$ cat config.mk
export PLATFORM = ihp-sg13g2
export DESIGN_NAME = attn_row_sched
export DESIGN_NICKNAME = d
export VERILOG_FILES = /design/src/rtl/attn_pkg.sv /design/src/rtl/attn_opbuf.sv /design/src/rtl/attn_row_sched.sv
export SDC_FILE = /design/constraint.sdc
export NUM_CORES = 1
export LEC_CHECK = 0
export ABC_AREA = 1
export ABC_CLOCK_PERIOD_IN_PS = 1400
export CAP_MARGIN = 0
export CORE_ASPECT_RATIO = 1.1
export CORE_MARGIN = 17
export CORE_UTILIZATION = 30
export DETAILED_ROUTE_END_ITERATION = 12
export DONT_BUFFER_PORTS = 1
export HOLD_SLACK_MARGIN = 0.03
export SYNTH_ARGS = -nofsm -noshare
export SYNTH_HDL_FRONTEND = slang
export SYNTH_SLANG_ARGS = --single-unit
$ cat constraint.sdc
create_clock -name clk -period 1.4 [get_ports clk]
set_clock_uncertainty 0.05 [all_clocks]
set_input_delay 0.07 -clock clk [delete_from_list [all_inputs] [get_ports clk]]
set_output_delay 0.07 -clock clk [all_outputs]
set_load 0.01 [all_outputs]
$ cat src/rtl/attn_pkg.sv
// Shared types and default sizing for the attention row scheduler.
package attn_pkg;

  localparam int unsigned DW_DEF     = 8;
  localparam int unsigned N_FEAT_DEF = 4;
  localparam int unsigned N_KEY_DEF  = 4;

  typedef enum logic [2:0] {
    LOAD_Q,
    LOAD_K,
    ISSUE,
    COLLECT,
    EMIT
  } state_e;

  // Counter width for a phase with 'limit' steps; never narrower than one bit.
  function automatic int unsigned cnt_w(input int unsigned limit);
    return (limit > 1) ? $clog2(limit) : 1;
  endfunction

endpackage

$ cat src/rtl/attn_opbuf.sv
// Query/key operand register file: feature-indexed query, key-major key rows,
// combinational (key, feature) read port.
module attn_opbuf
  import attn_pkg::*;
#(
  parameter int unsigned DW     = DW_DEF,
  parameter int unsigned N_FEAT = N_FEAT_DEF,
  parameter int unsigned N_KEY  = N_KEY_DEF,
  parameter int unsigned FW     = cnt_w(N_FEAT),
  parameter int unsigned KW     = cnt_w(N_KEY)
) (
  input  logic          clk,
  input  logic          q_we,
  input  logic          k_we,
  input  logic [KW-1:0] wr_key,
  input  logic [FW-1:0] wr_feat,
  input  logic [DW-1:0] wr_data,
  input  logic [KW-1:0] rd_key,
  input  logic [FW-1:0] rd_feat,
  output logic [DW-1:0] rd_q,
  output logic [DW-1:0] rd_k
);

  logic [DW-1:0] q_mem [N_FEAT];
  logic [DW-1:0] k_mem [N_KEY][N_FEAT];

  // Operand storage is not reset; contents are only read after being loaded.
  always_ff @(posedge clk) begin
    if (q_we) q_mem[wr_feat] <= wr_data;
    if (k_we) k_mem[wr_key][wr_feat] <= wr_data;
  end

  assign rd_q = q_mem[rd_feat];
  assign rd_k = k_mem[rd_key][rd_feat];

endmodule

$ cat src/rtl/attn_row_sched.sv
// Attention row scheduler: loads a query and key rows, streams (q, k) pairs to
// a MAC engine, collects softmax weights and re-emits them in index order.
module attn_row_sched
  import attn_pkg::*;
#(
  parameter int unsigned DW     = DW_DEF,
  parameter int unsigned N_FEAT = N_FEAT_DEF,
  parameter int unsigned N_KEY  = N_KEY_DEF
) (
  input  logic          clk,
  input  logic          rst_n,
  input  logic          s_vld,
  output logic          s_rdy,
  input  logic [DW-1:0] s_data,
  output logic          op_vld,
  input  logic          op_rdy,
  output logic [DW-1:0] op_a,
  output logic [DW-1:0] op_b,
  output logic          op_last_feat,
  output logic          op_last_key,
  input  logic          w_vld,
  output logic          w_rdy,
  input  logic [DW-1:0] w_data,
  output logic          m_vld,
  input  logic          m_rdy,
  output logic [DW-1:0] m_data,
  input  logic          keep_q,
  output logic          busy,
  output logic          row_done,
  output logic [7:0]    rows_cnt
);

  localparam int unsigned FW = cnt_w(N_FEAT);
  localparam int unsigned KW = cnt_w(N_KEY);

  state_e        state_q, state_d;
  logic [FW-1:0] feat_q, feat_d;
  logic [KW-1:0] key_q, key_d;
  logic          active_q;
  logic          row_done_q;
  logic [7:0]    rows_q;
  logic          q_we, k_we, w_we, done_set;
  logic [DW-1:0] w_mem [N_KEY];

  logic          last_feat, last_key;
  logic [FW-1:0] feat_inc;
  logic [KW-1:0] key_inc;

  assign last_feat = (feat_q == FW'(N_FEAT - 1));
  assign last_key  = (key_q == KW'(N_KEY - 1));
  assign feat_inc  = last_feat ? '0 : feat_q + FW'(1);
  assign key_inc   = last_key ? '0 : key_q + KW'(1);

  attn_opbuf #(
    .DW     (DW),
    .N_FEAT (N_FEAT),
    .N_KEY  (N_KEY),
    .FW     (FW),
    .KW     (KW)
  ) u_opbuf (
    .clk     (clk),
    .q_we    (q_we),
    .k_we    (k_we),
    .wr_key  (key_q),
    .wr_feat (feat_q),
    .wr_data (s_data),
    .rd_key  (key_q),
    .rd_feat (feat_q),
    .rd_q    (op_a),
    .rd_k    (op_b)
  );

  // Next-state, counter stepping and handshake outputs.
  always_comb begin
    state_d      = state_q;
    feat_d       = feat_q;
    key_d        = key_q;
    s_rdy        = 1'b0;
    op_vld       = 1'b0;
    w_rdy        = 1'b0;
    m_vld        = 1'b0;
    op_last_feat = 1'b0;
    op_last_key  = 1'b0;
    q_we         = 1'b0;
    k_we         = 1'b0;
    w_we         = 1'b0;
    done_set     = 1'b0;
    case (state_q)
      LOAD_Q: begin
        // active_q keeps s_rdy low during reset and rises one cycle after release.
        s_rdy = active_q;
        if (s_vld && active_q) begin
          q_we   = 1'b1;
          feat_d = feat_inc;
          if (last_feat) state_d = LOAD_K;
        end
      end
      LOAD_K: begin
        s_rdy = active_q;
        if (s_vld && active_q) begin
          k_we   = 1'b1;
          feat_d = feat_inc;
          if (last_feat) key_d = key_inc;
          if (last_feat && last_key) state_d = ISSUE;
        end
      end
      ISSUE: begin
        op_vld       = 1'b1;
        op_last_feat = last_feat;
        op_last_key  = last_feat && last_key;
        if (op_rdy) begin
          feat_d = feat_inc;
          if (last_feat) key_d = key_inc;
          if (last_feat && last_key) state_d = COLLECT;
        end
      end
      COLLECT: begin
        w_rdy = 1'b1;
        if (w_vld) begin
          w_we  = 1'b1;
          key_d = key_inc;
          if (last_key) state_d = EMIT;
        end
      end
      EMIT: begin
        m_vld = 1'b1;
        if (m_rdy) begin
          key_d = key_inc;
          if (last_key) begin
            done_set = 1'b1;
            state_d  = keep_q ? LOAD_K : LOAD_Q;
          end
        end
      end
      default: state_d = LOAD_Q;
    endcase
  end

  // State, counters and row bookkeeping; synchronous active-low reset.
  always_ff @(posedge clk) begin
    if (!rst_n) begin
      state_q    <= LOAD_Q;
      feat_q     <= '0;
      key_q      <= '0;
      active_q   <= 1'b0;
      row_done_q <= 1'b0;
      rows_q     <= '0;
    end else begin
      state_q    <= state_d;
      feat_q     <= feat_d;
      key_q      <= key_d;
      active_q   <= 1'b1;
      row_done_q <= done_set;
      rows_q     <= rows_q + 8'(done_set);
    end
  end

  // Weight storage, written in arrival order during COLLECT.
  always_ff @(posedge clk) begin
    if (w_we) w_mem[key_q] <= w_data;
  end

  assign m_data   = w_mem[key_q];
  assign busy     = !((state_q == LOAD_Q) && (feat_q == '0));
  assign row_done = row_done_q;
  assign rows_cnt = rows_q;

endmodule
======== Word-level counts from Yosys, hierarchy flattened ========
Memory sizes are Yosys's and may differ from the RTL's. A register that Yosys moved wholly into a read port is not among the register bits.
Index checks and enable logic that the tools add are counted.
storage, ports and cells
  bits in registers ....................... 17
  memory bits (writable) .................. 192
  input port bits ......................... 23
  output and inout port bits .............. 40
  word-level logic and storage cells ...... 100
  memories ................................ 3
memory list
  memory         depth  width  rd ports  clocked after Yosys merged registers in  write ports  line                  text
  u_opbuf.k_mem  4      32     1         1                                        1            attn_opbuf.sv:25      logic [DW-1:0] k_mem [N_KEY][N_FEAT];
  u_opbuf.q_mem  4      8      1         1                                        1            attn_opbuf.sv:24      logic [DW-1:0] q_mem [N_FEAT];
  w_mem          4      8      1         1                                        1            attn_row_sched.sv:43  logic [DW-1:0] w_mem [N_KEY];
cells by class
  $add $sub $neg .......................... 3
  magnitude comparators ................... 2
  eq/ne operators ......................... 17
  muxes and demuxes ....................... 55
  bitwise logic cells ..................... 1
  reduce and logical (&&, ||, !) cells .... 13
operators with widths
  kind                                                                           number
  32-bit two-way mux                                                             1
  2-bit two-way mux                                                              15
  3-bit two-way mux                                                              10
  8-bit two-way mux                                                              3
  1-bit two-way mux                                                              21
  2-bit != test (second input constant)                                          10
  8-bit binary-select mux with 2-bit select                                      1
  8-bit demux with 2-bit select                                                  1
  3-bit one-hot mux with 5 select lines                                          1
  10-bit AND reduction                                                           1
  8-bit by 1-bit adder with 8-bit output                                         1
  2-bit one-hot mux with 4 select lines                                          1
  3-bit by 2-bit == test with 1-bit output (second input constant)               2
  5-bit AND reduction                                                            1
  2-bit by 1-bit adder with 2-bit output (second input constant)                 2
  2-bit == test (second input constant)                                          2
  1-bit logical AND                                                              4
  2-bit one-hot mux with 2 select lines                                          1
  4-bit nonzero test                                                             1
  3-bit by 1-bit == test with 1-bit output (second input constant)               1
  3-bit == test (second input constant)                                          1
  3-bit >= comparator (second input constant)                                    1
  3-bit zero test                                                                1
  3-bit by 1-bit less-than comparator with 1-bit output (second input constant)  1
  other kinds (7)                                                                7

======== Longest topological paths before layout ========
Gate-level depths: netlist of the first run.
  depth after elaboration ................. 7
  depth in mapped cells ................... 11
  mapped depth without buffers ............ 11

======== By module ========
Synthesis of the first run repeated with hierarchy kept, for this count alone.
second synthesis, totals
  cell total of the unflattened synthesis .. 1216
  area total of the unflattened synthesis .. 18822.0 um2
by module, submodules not included
  module          instances  cells each  area an instance (um2)  seq. area each (um2)
  attn_opbuf      1          934         14444.1                 7838.2
  attn_row_sched  1          282         4377.8                  2498.4

======== Worst setup path before layout of the first run ========
Ideal clock, no wire load.
  path type ............................... reg2reg
  start ................................... reg key_q[0]
  end ..................................... reg rows_q[7] (netlist: rows_cnt[7])
  setup time .............................. 0.119 ns
  arrival time ............................ 1.007 ns
  data required time ...................... 1.231 ns
  path slack .............................. 0.224 ns
  stages on the path, launching flop included .. 9
  buffers on the path ..................... 1
  period minus slack after synthesis ...... 1.176 ns
  path through ............................ dfrbpq_1 -> buf_8 -> nand3_1 -> nor2_2 -> nand4_1 -> nor3_2 -> nand3_1 -> nand2b_2 -> nor2b_2
between the ends
  word-level cells in the longest chain between the ends .. 5
RTL lines
  what                                    line                   text
  from (decl)                             attn_row_sched.sv:38   logic [KW-1:0] key_q, key_d;
  from (signal assigned)                  attn_row_sched.sv:151  key_q <= key_d;
  2-bit == test                           attn_row_sched.sv:50   assign last_key = (key_q == KW'(N_KEY - 1));
  1-bit two-way mux                       attn_row_sched.sv:129  if (last_key) begin
  1-bit two-way mux                       attn_row_sched.sv:127  if (m_rdy) begin
  1-bit two-way mux                       attn_row_sched.sv:88   case (state_q)
  8-bit by 1-bit adder with 8-bit output  attn_row_sched.sv:154  rows_q <= rows_q + 8'(done_set);
  to (signal assigned)                    attn_row_sched.sv:154
  to (decl)                               attn_row_sched.sv:41   logic [7:0] rows_q;
No other way between the ends.
A chain may end at the register's enable or synchronous reset.

==> results of run 1 <==
==> cell type report <==
type | instances | area, µm² | area share
clock buffer | 34 | 1410 | 0.0615
inverter | 78 | 446 | 0.0194
multi-input combinational | 784 | 6990 | 0.304
sequential | 213 | 10400 | 0.455
tie | 213 | 1550 | 0.0673
timing repair buffer | 174 | 2130 | 0.0927
==> per-layer routing <==
metal,part of all wire,vias up
Metal1,-,4462
Metal2,0.54,3732
Metal3,0.45,117
Metal4,0.016,0
Metal5,0,-
==> power groups by stage <==
stage               Sequential [mW]  Clock (mW)  Combinational [mW]
global route                   8.55        5.24               0.519
global placement               8.61           0               0.387
finish                         8.54        4.94               0.462
detailed placement             8.61           0               0.396
CTS                            8.54        5.02               0.449
floorplan                      8.58           0               0.288
==> sequential cells by signal, summed over array words and instances (netlist names), named ones only <==
signal         count
feat_q             2
u_opbuf.k_mem    128
row_done           1
key_q              2
active_q           1
rows_cnt           8
u_opbuf.q_mem     32
w_mem             32
state_q            3
==> critical path, delay by kind of cell, from the launching register on <==
family | cells | cell delay, ns
AND/OR/NAND/NOR | 1 | 0.29
flip-flops | 1 | 0.24
AO/OA/AOI/OAI | 2 | 0.22
buffers and inverters | 3 | 0.23
==> cell usage after synthesis (all sizes together) <==
cell / instances
o21ai: 231
nor3: 7
xnor2: 1
nand2b: 67
nor2b: 6
nand4: 4
buf: 79
and2: 1
nand2: 263
nor2: 34
inv: 78
nand3: 41
or4: 8
dfrbpq: 213
tiehi: 1
a22oi: 17
a21oi: 104
==> path summary, 6_finish.rpt <==
| check | slack [ns] | cells past startpoint | to | start |
|---|---|---|---|---|
| min reg2reg | 0.23 | 2 | u_opbuf.k_mem[1][29] | u_opbuf.k_mem[1][29] |
| min | 0.09 | 4 | key_q[1] | m_rdy |
| max reg2reg | 0.09 | 10 | u_opbuf.k_mem[1][11] | state_q[1] |
| max | 0.007 | 6 | op_b[7] | register |
==> repair_timing <==
item	in CTS	in global routing
hold buffers	22	0
setup endpoints to repair	16	71
pin swaps	22	22
hold endpoints to repair	88	0
gates resized for setup	81	40
setup buffers	2	4
==> metrics by stage <==
step                      power, mW  worst slack (ns)  cells  utilization  area (µm²)
after floorplan                8.87             0.224   1367            -       19900
after global placement         8.99            0.0906   1433        0.338       20500
after detailed placement       9.01            0.0609   1433        0.338       20500
after CTS                      14.0           -0.0336   1491        0.375       22700
after global routing           14.3           -0.0769   1496        0.379       23000
final                          13.9           0.00694   1496        0.379       23000
==> cells by family after synthesis <==
logic type,share of synthesized area
AO/OA/AOI/OAI,0.175
flip-flops,0.567
buffers and inverters,0.0634
AND/OR/NAND/NOR,0.193
XOR/XNOR,0.000789
other,0.000394
==> metrics.md, run 1 <==
| Metric | Value |
|---|---|
| Worst slew pin tran | 0.280 ns |
| Tcrit/Tclk final | 0.995 |
| CP startpoint kind | register |
| Clock Power Share | 0.354 |
| ANT cells | 0 |
| Vias/cell | about 5.6 |
| Mapped Area | 18,400 µm² |
| Yosys cell types | 25 |
| Routed Antenna Nets | 0 |
| First-pass GRT wire length | about 56,000 µm |
| Metal2 Routed Length | approximately 20,000 µm |
| Most frequent cells in the layout | nand2_1, o21ai_1, tiehi, dfrbpq_1 |
| Net Sw Power | 2.12 mW |
| Final nets | 1,519 |
| Wirelength per Cell | 24.9 µm |
| PortBufs | 0 |
| Dpl hpwl | around 28,000 µm |
| Metal4 wire len | 612 µm |
| Metal2 GRT Util | 0.147 |
| #FFs+latches synth | 213 |
| Slew HR | 0.888 |
| Hold Path Class | in2reg |
| Syn_area_per_cell | about 16 µm² |
| CTS Sinks | 213 |
| Tapcell Cnt | 0 |
| CP Max Fanout | 8 |
| Critical path arrival | about 1.3 ns |
| Crit-path cells | inv_8, buf_16, buf_16, o21ai_1, a21oi_2, or4_1 |
| GR peak layer | Metal2 |
| Commonest non-fill, non-tap cell in the layout | nand2_1 |
| Top Ports | 63 |
| DRC viols | 0 |
| Slowest CP cell | or4_1 |
| Area delta synth->final | 24.8% |
| Total die area | approximately 80,000 µm² |
| Yosys warns | 1 |
| RSZ-0062 raised after global routing | true |
| Die width | 270 µm |
| Largest stage delay on the critical path | between 0.2 and 0.3 ns |
| Largest net degree at the start of global routing | 11 |
| Die Y | 294 µm |
| Sequential Power Share | 0.613 |
| Grt Metal4 use | 0 |
| Final WL | 37,200 µm |
| Max Cap Viol | 0 |
| Fmax | 0.718 GHz |
| Core area | 60,600 µm² |
| Post-synth top area cell | dfrbpq_1 |
| Final hold slack | 0.0859 ns |
| Site row count | 68 |
| Initial antenna violation count | 0 |
| Share of cells above drive strength 1 | 0.132 |
| GR Util Metal3 | 0.0999 |
| Fill cell total of the finished layout | ~3,800 |
| Status | finished, final reports clean |
| H-tree Lvls | 2 |
| Tmin final | 1.39 ns |
| Skew-Pair Late Insertion Delay | 0.31 ns |
| Total Routing Usage GR | 0.0605 |
| Share of the synthesized area in the top cell type | 0.567 |
| Iteration-0 DRC Markers | 577 |
| GRT overflow | 0 |
| CTS buffer count | 32 |
| Initial Utilization | 0.304 |
| GPL Wtd Cong | 0.507 |
| Comb power frac | 0.033 |
| Final setup fails | 0 |
| Critical path endpoint category | output pin |
| Leakage | 2470 nW |
| Pins over their slew limit | 0 |
| Power Dens Cells | 607 nW/µm² |
| Vias in the first global route | around 8,400 |
| Synth Instances | 1,155 |
| Hold Violations, Final | 0 |
| Critical path's most frequent cell | buf_16 |
| CTS tree | done |
| Root buf cell | buf_8 |
| Internal power | around 12 mW |
| Post-synthesis sequential area ratio | 0.567 |
| Sw Share | 0.152 |
| Peak VDD IR | about 9200 µV |
| Via count | 8,311 |
| CTS clk-pin slew, worst paths | 0.03 ns |
| Critical setup path kind | reg2out |
| Setup TNS | 0 ns |
| Area contributors post-synth | dfrbpq_1, o21ai_1, nand2_1 |
| Metal3 wire len | 16,600 µm |
| Drt pass-1 iters | 6 |
| Max-fanout violation count | 0 |
| CTS Buffer Depth | 3 |
| Critical Path RT | 1.28 ns |
No activity file was read; power rests on OpenSTA's default activity.
==> inputs of run 2 (changes only) <==
- SYNTH_HIERARCHICAL: not set -> 1
==> run 2 against run 1 <==
The run now ends with setup timing unresolved. Clock-buffer cell count stayed put. Core utilization rose by 0.81 points. First-iteration DRC count grew 0.69%. Fmax down 0.66%. Global-route usage grew 0.11 points. Cell count rose by 6.1%.
==> metrics.md, run 2 <==
| Metric | Value |
|---|---|
| Fin util | 0.387 (was 0.379) |
| Pins over their slew limit | 0 (unchanged) |
| Site row count | 68 (unchanged) |
| Yosys cell types | 27 (was 25) |
| Critical path arrival | 1.28 ns (was 1.27 ns) |
| #FFs+latches synth | 211 (was 213) |
| Initial Utilization | 0.308 (was 0.304) |
| Drt pass-1 iters | 4 (was 6) |
| Clock Power Share | 0.354 (about the same) |
| PortBufs | 0 (unchanged) |
| CP startpoint kind | register (unchanged) |
| Main synth FF type | dfrbpq_1 (unchanged) |
| Total die area | 80,900 µm² (was 79,300 µm²) |
| RSZ-0062 raised after global routing | true (unchanged) |
| GPL Wtd Cong | 0.467 (was 0.507) |
| Root buf cell | buf_8 (unchanged) |
| Hold Crit Start | s_data[4] (was m_rdy) |
| Most frequent cells in the layout | nand2_1, tiehi, dfrbpq_1, o21ai_1, nand3_1 (was nand2_1, o21ai_1, tiehi, dfrbpq_1) |
| CP Max Fanout | 8 (unchanged) |
| Commonest cells post-synth | nand2_1, dfrbpq_1, o21ai_1 (was nand2_1, o21ai_1, dfrbpq_1) |
| Fmax | 0.713 GHz (was 0.718 GHz) |
| Syn_area_per_cell | 15.5 µm² (was 15.9 µm²) |
| Fin worst setup slack | -0.00231 ns (was 0.00694 ns) |
| Vias in the first global route | 8,671 (was 8,379) |
| Critical Path Start | feat_q[0] |
| Commonest non-fill, non-tap cell in the layout | nand2_1 (unchanged) |
| Max-fanout violation count | 0 (unchanged) |
| Worst slew pin tran | 0.298 ns (was 0.280 ns) |
| Core area | 61,200 µm² (was 60,600 µm²) |
| Hold Path Class | in2reg (unchanged) |
| Max reg flops | 128 (unchanged) |
| ANT cells | 0 (unchanged) |
| Dpl hpwl | 29,200 µm (was 28,200 µm) |
| Leakage | 2470 nW (about the same) |
| Die Y | 297 µm (was 294 µm) |
| Final hold slack | 0.0390 ns (was 0.0859 ns) |
| Power Dens Cells | 599 nW/µm² (was 607 nW/µm²) |
| Skew-Pair Late Insertion Delay | 0.30 ns (was 0.31 ns) |
| Hold Violations, Final | 0 (unchanged) |
| Synth Instances | 1,216 (was 1,155) |
| GRT overflow | 0 (unchanged) |
| Mapped Area | 18,800 µm² (was 18,400 µm²) |
| Share of the synthesized area in the top cell type | 0.549 (was 0.567) |
| First-pass GRT wire length | 59,100 µm (was 56,500 µm) |
| Largest net degree at the start of global routing | 11 (unchanged) |
| Initial antenna violation count | 0 (unchanged) |
| Slew HR | 0.881 (was 0.888) |
| CP top delay family | simple AND/OR/NAND/NOR gates (unchanged) |
| Area contributors post-synth | dfrbpq_1, nand2_1, o21ai_1 (was dfrbpq_1, o21ai_1, nand2_1) |
| Top Ports | 63 (unchanged) |
| Post-synthesis sequential area ratio | 0.549 (was 0.567) |
| CTS Sinks | 211 (was 213) |
| Count leader, synth | nand2_1 (unchanged) |
| Tapcell Cnt | 0 (unchanged) |
| Final WL | 38,700 µm (was 37,200 µm) |
| Status | complete, but fails checks (was finished, final reports clean) |
| H-tree Lvls | 2 (unchanged) |
| Routed Antenna Nets | 0 (unchanged) |
| Critical Path RT | 1.28 ns (about the same) |
| Top flop regs | u_opbuf/k_mem: 128 flops, u_opbuf/q_mem: 32 flops, w_mem: 32 flops (was u_opbuf.k_mem: 128 flops, u_opbuf.q_mem: 32 flops, w_mem: 32 flops) |
| CTS clk-pin slew, worst paths | 0.03 ns (about the same) |
| Sequential Power Share | 0.592 (was 0.613) |
| Biggest register | u_opbuf/k_mem (was u_opbuf.k_mem) |
| Tcrit/Tclk final | 1.00 (was 0.995) |
| Violated checks | setup timing |
| Critical path endpoint category | output pin (unchanged) |
| Internal power | 11.9 mW (was 11.8 mW) |
| Largest stage delay on the critical path | 0.18 ns (was 0.29 ns) |
| CTS tree | done (unchanged) |
| Total Routing Usage GR | 0.0616 (was 0.0605) |
| Critical setup path kind | reg2out (unchanged) |
| Peak VDD IR | 18,500 µV (was 9200 µV) |
| Reg2Reg Launch Point | state_q[2] (was state_q[1]) |
| Sw Share | 0.161 (was 0.152) |
| Max Cap Viol | 0 (unchanged) |
| Comb power frac | 0.054 (was 0.033) |
| CTS buffer count | 32 (unchanged) |
| Final nets | 1,610 (was 1,519) |
| Yosys warns | 4 (was 1) |
| Crit-path cells | buf_8, buf_16, buf_16, buf_16, o21ai_1, nand2_1, nand2_2, nand3_1, nand2_2 (was inv_8, buf_16, buf_16, o21ai_1, a21oi_2, or4_1) |
| Area delta synth->final | 25.9% (was 24.8%) |
| CTS Buffer Depth | 3 (unchanged) |
| Die width | 273 µm (was 270 µm) |
| Net Sw Power | 2.29 mW (was 2.12 mW) |
| Share of cells above drive strength 1 | 0.129 (was 0.132) |
| Vias/cell | 5.56 (about the same) |
| Via count | 8,821 (was 8,311) |
| Tmin final | 1.40 ns (was 1.39 ns) |
| Sum of buffers and inverters on the critical path | 4 (was 3) |
| Iteration-0 DRC Markers | 581 (was 577) |
| Critical path's most frequent cell | buf_16 (unchanged) |
| Final setup fails | 1 (was 0) |
| DRC viols | 0 (unchanged) |
| Post-synth top area cell | dfrbpq_1 (unchanged) |
| Slowest CP cell | dfrbpq_2 (was or4_1) |
| Wirelength per Cell | 24.4 µm (was 24.9 µm) |
run 2: cells by family (layout without fill, tap and decap cells):
family,after synthesis,after routing,synth area share
simple gates,574,574,0.245
buf+inv,160,322,0.0742
flops,211,211,0.549
compound gates,269,269,0.131
other cells,2,211,0.000771
run 2: path summary, 6_finish.rpt:
kind,end,slack (ns),depth (start not counted)
max,op_b[1],-0.002,9
min,u_opbuf/k_mem[3][12],0.04,2
max reg2reg,rows_cnt[7],0.07,9
min reg2reg,u_opbuf/k_mem[2][26],0.24,2
run 2: worst register-to-register path: stages, from the launching register on:
cell,delay (ns)
dfrbpq_1,0.20
buf_4,0.12
nand2_2,0.08
nor2_2,0.08
nand4_1,0.10
buf_2,0.11
nor3_2,0.16
nand3_1,0.16
nand2b_2,0.05
nor2b_2,0.09
run 2: area by class of cell:
| class | count | area, µm² |
|---|---|---|
| multi-input cells | 843 | 7210 |
| flip-flops and latches | 211 | 10300 |
| clock buffers | 34 | 1430 |
| repair buffers | 207 | 2700 |
| tie cells | 211 | 1530 |
| fillers | 3866 | 37500 |
| inverters | 81 | 472 |
run 2: through the flow:
stage | worst slack [ns] | area, µm² | setup TNS [ns] | cells | power (mW)
2_1_floorplan | 0.0384 | 20300 | 0 | 1425 | 8.87
3_3_place_gp | -0.0218 | 21000 | -0.150 | 1512 | 9.05
3_5_place_dp | -0.0913 | 21000 | -0.885 | 1512 | 9.07
4_1_cts | -0.0203 | 23300 | -0.0359 | 1576 | 14.2
5_1_grt | -0.104 | 23700 | -0.611 | 1587 | 14.6
6_report | -0.00231 | 23700 | -0.00231 | 1587 | 14.2
run 2: power groups by stage:
stage	clock network, mW	registers (mW)	logic, mW
after global placement	0	8.46	0.591
after CTS	5.09	8.39	0.718
after floorplan	0	8.45	0.417
after global routing	5.31	8.40	0.857
final	5.03	8.40	0.765
after detailed placement	0	8.46	0.602
run 2: repair_timing:
action / CTS / global route
setup buffers: 9 / 10
endpoints found under the hold margin: 87 / 0
gates resized for setup: 64 / 63
gates cloned: 0 / 0
pin swaps: 19 / 40
hold buffers: 21 / 0
setup endpoints to repair: 28 / 173
run 2: metal layers:
layer | routed length, µm | vias up | part of all wire | global-route usage
Metal1 | - | 4680 | - | -
Metal2 | 21200 | 3944 | 0.55 | 0.156
Metal3 | 16000 | 195 | 0.41 | 0.0951
Metal4 | 1470 | 2 | 0.038 | 0.00103
Metal5 | 13 | - | 0.00034 | 0
==> inputs of run 3 (changes only) <==
- PLACE_DENSITY: not set -> 0.54
- SKIP_LAST_GASP: not set -> 1
==> run 3 against run 2 <==
The run now ends clean. Global-route usage about the same. Design area fell by 0.76%. Non-clock buffer count down 10. Sequential share of layout area increased by 0.32 points. Sequential cell count did not move. Routed wire length fell by 0.38%. Fmax is 1.0% higher. Core utilization decreased by 0.29 points. Hold slack better by 0.039 ns. Clock-buffer cell count is the same. Critical path type unchanged.
==> metrics.md, run 3 (synthesis results as in run 2) <==
| Metric | Value |
|---|---|
| Status | finished, final reports clean (was complete, but fails checks) |
| Critical Path RT | 1.28 ns (about the same) |
| Max Cap Viol | 0 (unchanged) |
| Wirelength per Cell | 24.4 µm (about the same) |
| Pins over their slew limit | 0 (unchanged) |
| CP Max Fanout | 8 (unchanged) |
| GRT overflow | 0 (unchanged) |
| GR peak layer | Metal2 (unchanged) |
| Core area | 61,200 µm² (unchanged) |
| Top Ports | 63 (unchanged) |
| CP startpoint kind | register (unchanged) |
| Total die area | 80,900 µm² (unchanged) |
| Top flop regs | u_opbuf/k_mem: 128 flops, u_opbuf/q_mem: 32 flops, w_mem: 32 flops (unchanged) |
| Leakage | 2470 nW (about the same) |
| Internal power | 11.9 mW (about the same) |
| Final nets | 1,600 (was 1,610) |
| Hold Path Class | in2reg (unchanged) |
| Peak VDD IR | 9110 µV (was 18,500 µV) |
| RSZ-0062 raised after global routing | true (unchanged) |
| Max reg flops | 128 (unchanged) |
| Cell area after layout | 23,500 µm² (was 23,700 µm²) |
| Vias in the first global route | 8,664 (was 8,671) |
| Biggest register | u_opbuf/k_mem (unchanged) |
| Final hold slack | 0.0777 ns (was 0.0390 ns) |
| Tapcell Cnt | 0 (unchanged) |
| Dpl hpwl | 29,100 µm (was 29,200 µm) |
| Slew HR | 0.877 (was 0.881) |
| Via count | 8,618 (was 8,821) |
| Clock Power Share | 0.355 (was 0.354) |
| CTS buffer count | 32 (unchanged) |
| Post-route total power | 14.2 mW (about the same) |
| Critical path arrival | 1.27 ns (was 1.28 ns) |
| Root buf cell | buf_8 (unchanged) |
| Routed Antenna Nets | 0 (unchanged) |
| Initial Utilization | 0.308 (unchanged) |
| Most frequent cells in the layout | nand2_1, tiehi, dfrbpq_1, o21ai_1, nand3_1 (unchanged) |
| Tcrit/Tclk final | 0.992 (was 1.00) |
| Vias/cell | 5.46 (was 5.56) |
| PortBufs | 0 (unchanged) |
| Placed inst area | 20,800 µm² (was 21,000 µm²) |
| Power Dens Cells | 603 nW/µm² (was 599 nW/µm²) |
| Hold Violations, Final | 0 (unchanged) |
| Largest net degree at the start of global routing | 11 (unchanged) |
| Placed cells | 1,500 (was 1,512) |
| Comb power frac | 0.052 (was 0.054) |
| Critical setup path kind | reg2out (unchanged) |
| First-pass GRT wire length | 59,100 µm (about the same) |
| Setup TNS | 0 ns (was -0.00231 ns) |
| CTS clk-pin slew, worst paths | 0.03 ns (about the same) |
| Die width | 273 µm (unchanged) |
| Post-Layout Cell Count | 1,577 (was 1,587) |
| Fin worst setup slack | 0.0115 ns (was -0.00231 ns) |
| Area delta synth->final | 24.9% (was 25.9%) |
| Iteration-0 DRC Markers | 453 (was 581) |
| Fmax | 0.720 GHz (was 0.713 GHz) |
| Final setup fails | 0 (was 1) |
| Tmin final | 1.39 ns (was 1.40 ns) |
| Drt pass-1 iters | 4 (unchanged) |
| Site row count | 68 (unchanged) |
| ANT cells | 0 (unchanged) |
| Total Routing Usage GR | 0.0619 (was 0.0616) |
| Worst slew pin tran | 0.308 ns (was 0.298 ns) |
| Commonest non-fill, non-tap cell in the layout | nand2_1 (unchanged) |
| Critical path endpoint category | output pin (unchanged) |
| Die Y | 297 µm (unchanged) |
| Initial antenna violation count | 0 (unchanged) |
| GR Util Metal3 | 0.100 (was 0.0951) |
| Fill cell total of the finished layout | 3,936 (was 3,866) |
| Sw Share | 0.162 (was 0.161) |
| H-tree Lvls | 2 (unchanged) |
| GPL Wtd Cong | 0.457 (was 0.467) |
| CTS Sinks | 211 (unchanged) |
| Final WL | 38,500 µm (was 38,700 µm) |
| DRC viols | 0 (unchanged) |
| Max-fanout violation count | 0 (unchanged) |
| Grt Metal4 use | 0 (was 0.00103) |
| Metal2 GRT Util | 0.152 (was 0.156) |
| CTS Buffer Depth | 3 (unchanged) |
| Fin util | 0.384 (was 0.387) |
| Setup WS pre-CTS | -0.105 ns (was -0.0913 ns) |
| Sequential Power Share | 0.593 (was 0.592) |
| Share of cells above drive strength 1 | 0.124 (was 0.129) |
| Net Sw Power | 2.29 mW (about the same) |
| CTS tree | done (unchanged) |
| Skew-Pair Late Insertion Delay | 0.30 ns (about the same) |
==> run 3: cell count changes in the layout (fill, tap and decap cells not counted), sizes merged <==
cell,delta
buf,-10
==> run 3: power groups by stage <==
| stage | combinational (mW) | sequential (mW) | clock (mW) |
|---|---|---|---|
| floorplan | 0.417 | 8.45 | 0 |
| global placement | 0.589 | 8.47 | 0 |
| detailed placement | 0.596 | 8.47 | 0 |
| CTS | 0.703 | 8.40 | 5.11 |
| global route | 0.829 | 8.42 | 5.34 |
| finish | 0.737 | 8.40 | 5.03 |
==> run 3: what timing repair did <==
| action | CTS | global route |
|---|---|---|
| endpoints found under the hold margin | 92 | 3 |
| gates resized for setup | 71 | 54 |
| setup buffers | 3 | 18 |
| gates cloned | 0 | 0 |
| setup endpoints to repair | 31 | 133 |
| pin swaps | 23 | 42 |
| hold buffers | 20 | 1 |
==> run 3: routing by layer <==
metal	wire length, µm	part of all wire	vias to the layer above
Metal1	-	-	4658
Metal2	21400	0.55	3879
Metal3	16800	0.44	81
Metal4	404	0.010	0
Metal5	0	0	-
==> run 3: cell type report <==
type / count / area (µm²) / share of cell area
Multi-Input combinational cell: 843 / 7200 / 0.306
Clock buffer: 34 / 1430 / 0.0610
Timing Repair Buffer: 197 / 2530 / 0.108
Sequential cell: 211 / 10300 / 0.440
Tie cell: 211 / 1530 / 0.0651
Inverter: 81 / 477 / 0.0203
==> run 3: path summary, 6_finish.rpt <==
path                                           start                   end  slack [ns]  cells after the start
worst max-delay path                        key_q[0]               op_b[3]        0.01                      8
worst min-delay path                           m_rdy              register        0.08                      5
worst max register to register             feat_q[0]   u_opbuf/k_mem[3][8]        0.08                      9
worst min register to register  u_opbuf/k_mem[1][25]  u_opbuf/k_mem[1][25]        0.24                      2
==> run 3: critical path: stages (launching register included) <==
cell and delay [ns]:
dfrbpq_1 0.19, buf_8 0.10, buf_8 0.09, buf_2 0.09
a21oi_1 0.08, nand2_1 0.07, nand3_1 0.07, nand3_1 0.19
nand2_2 0.09
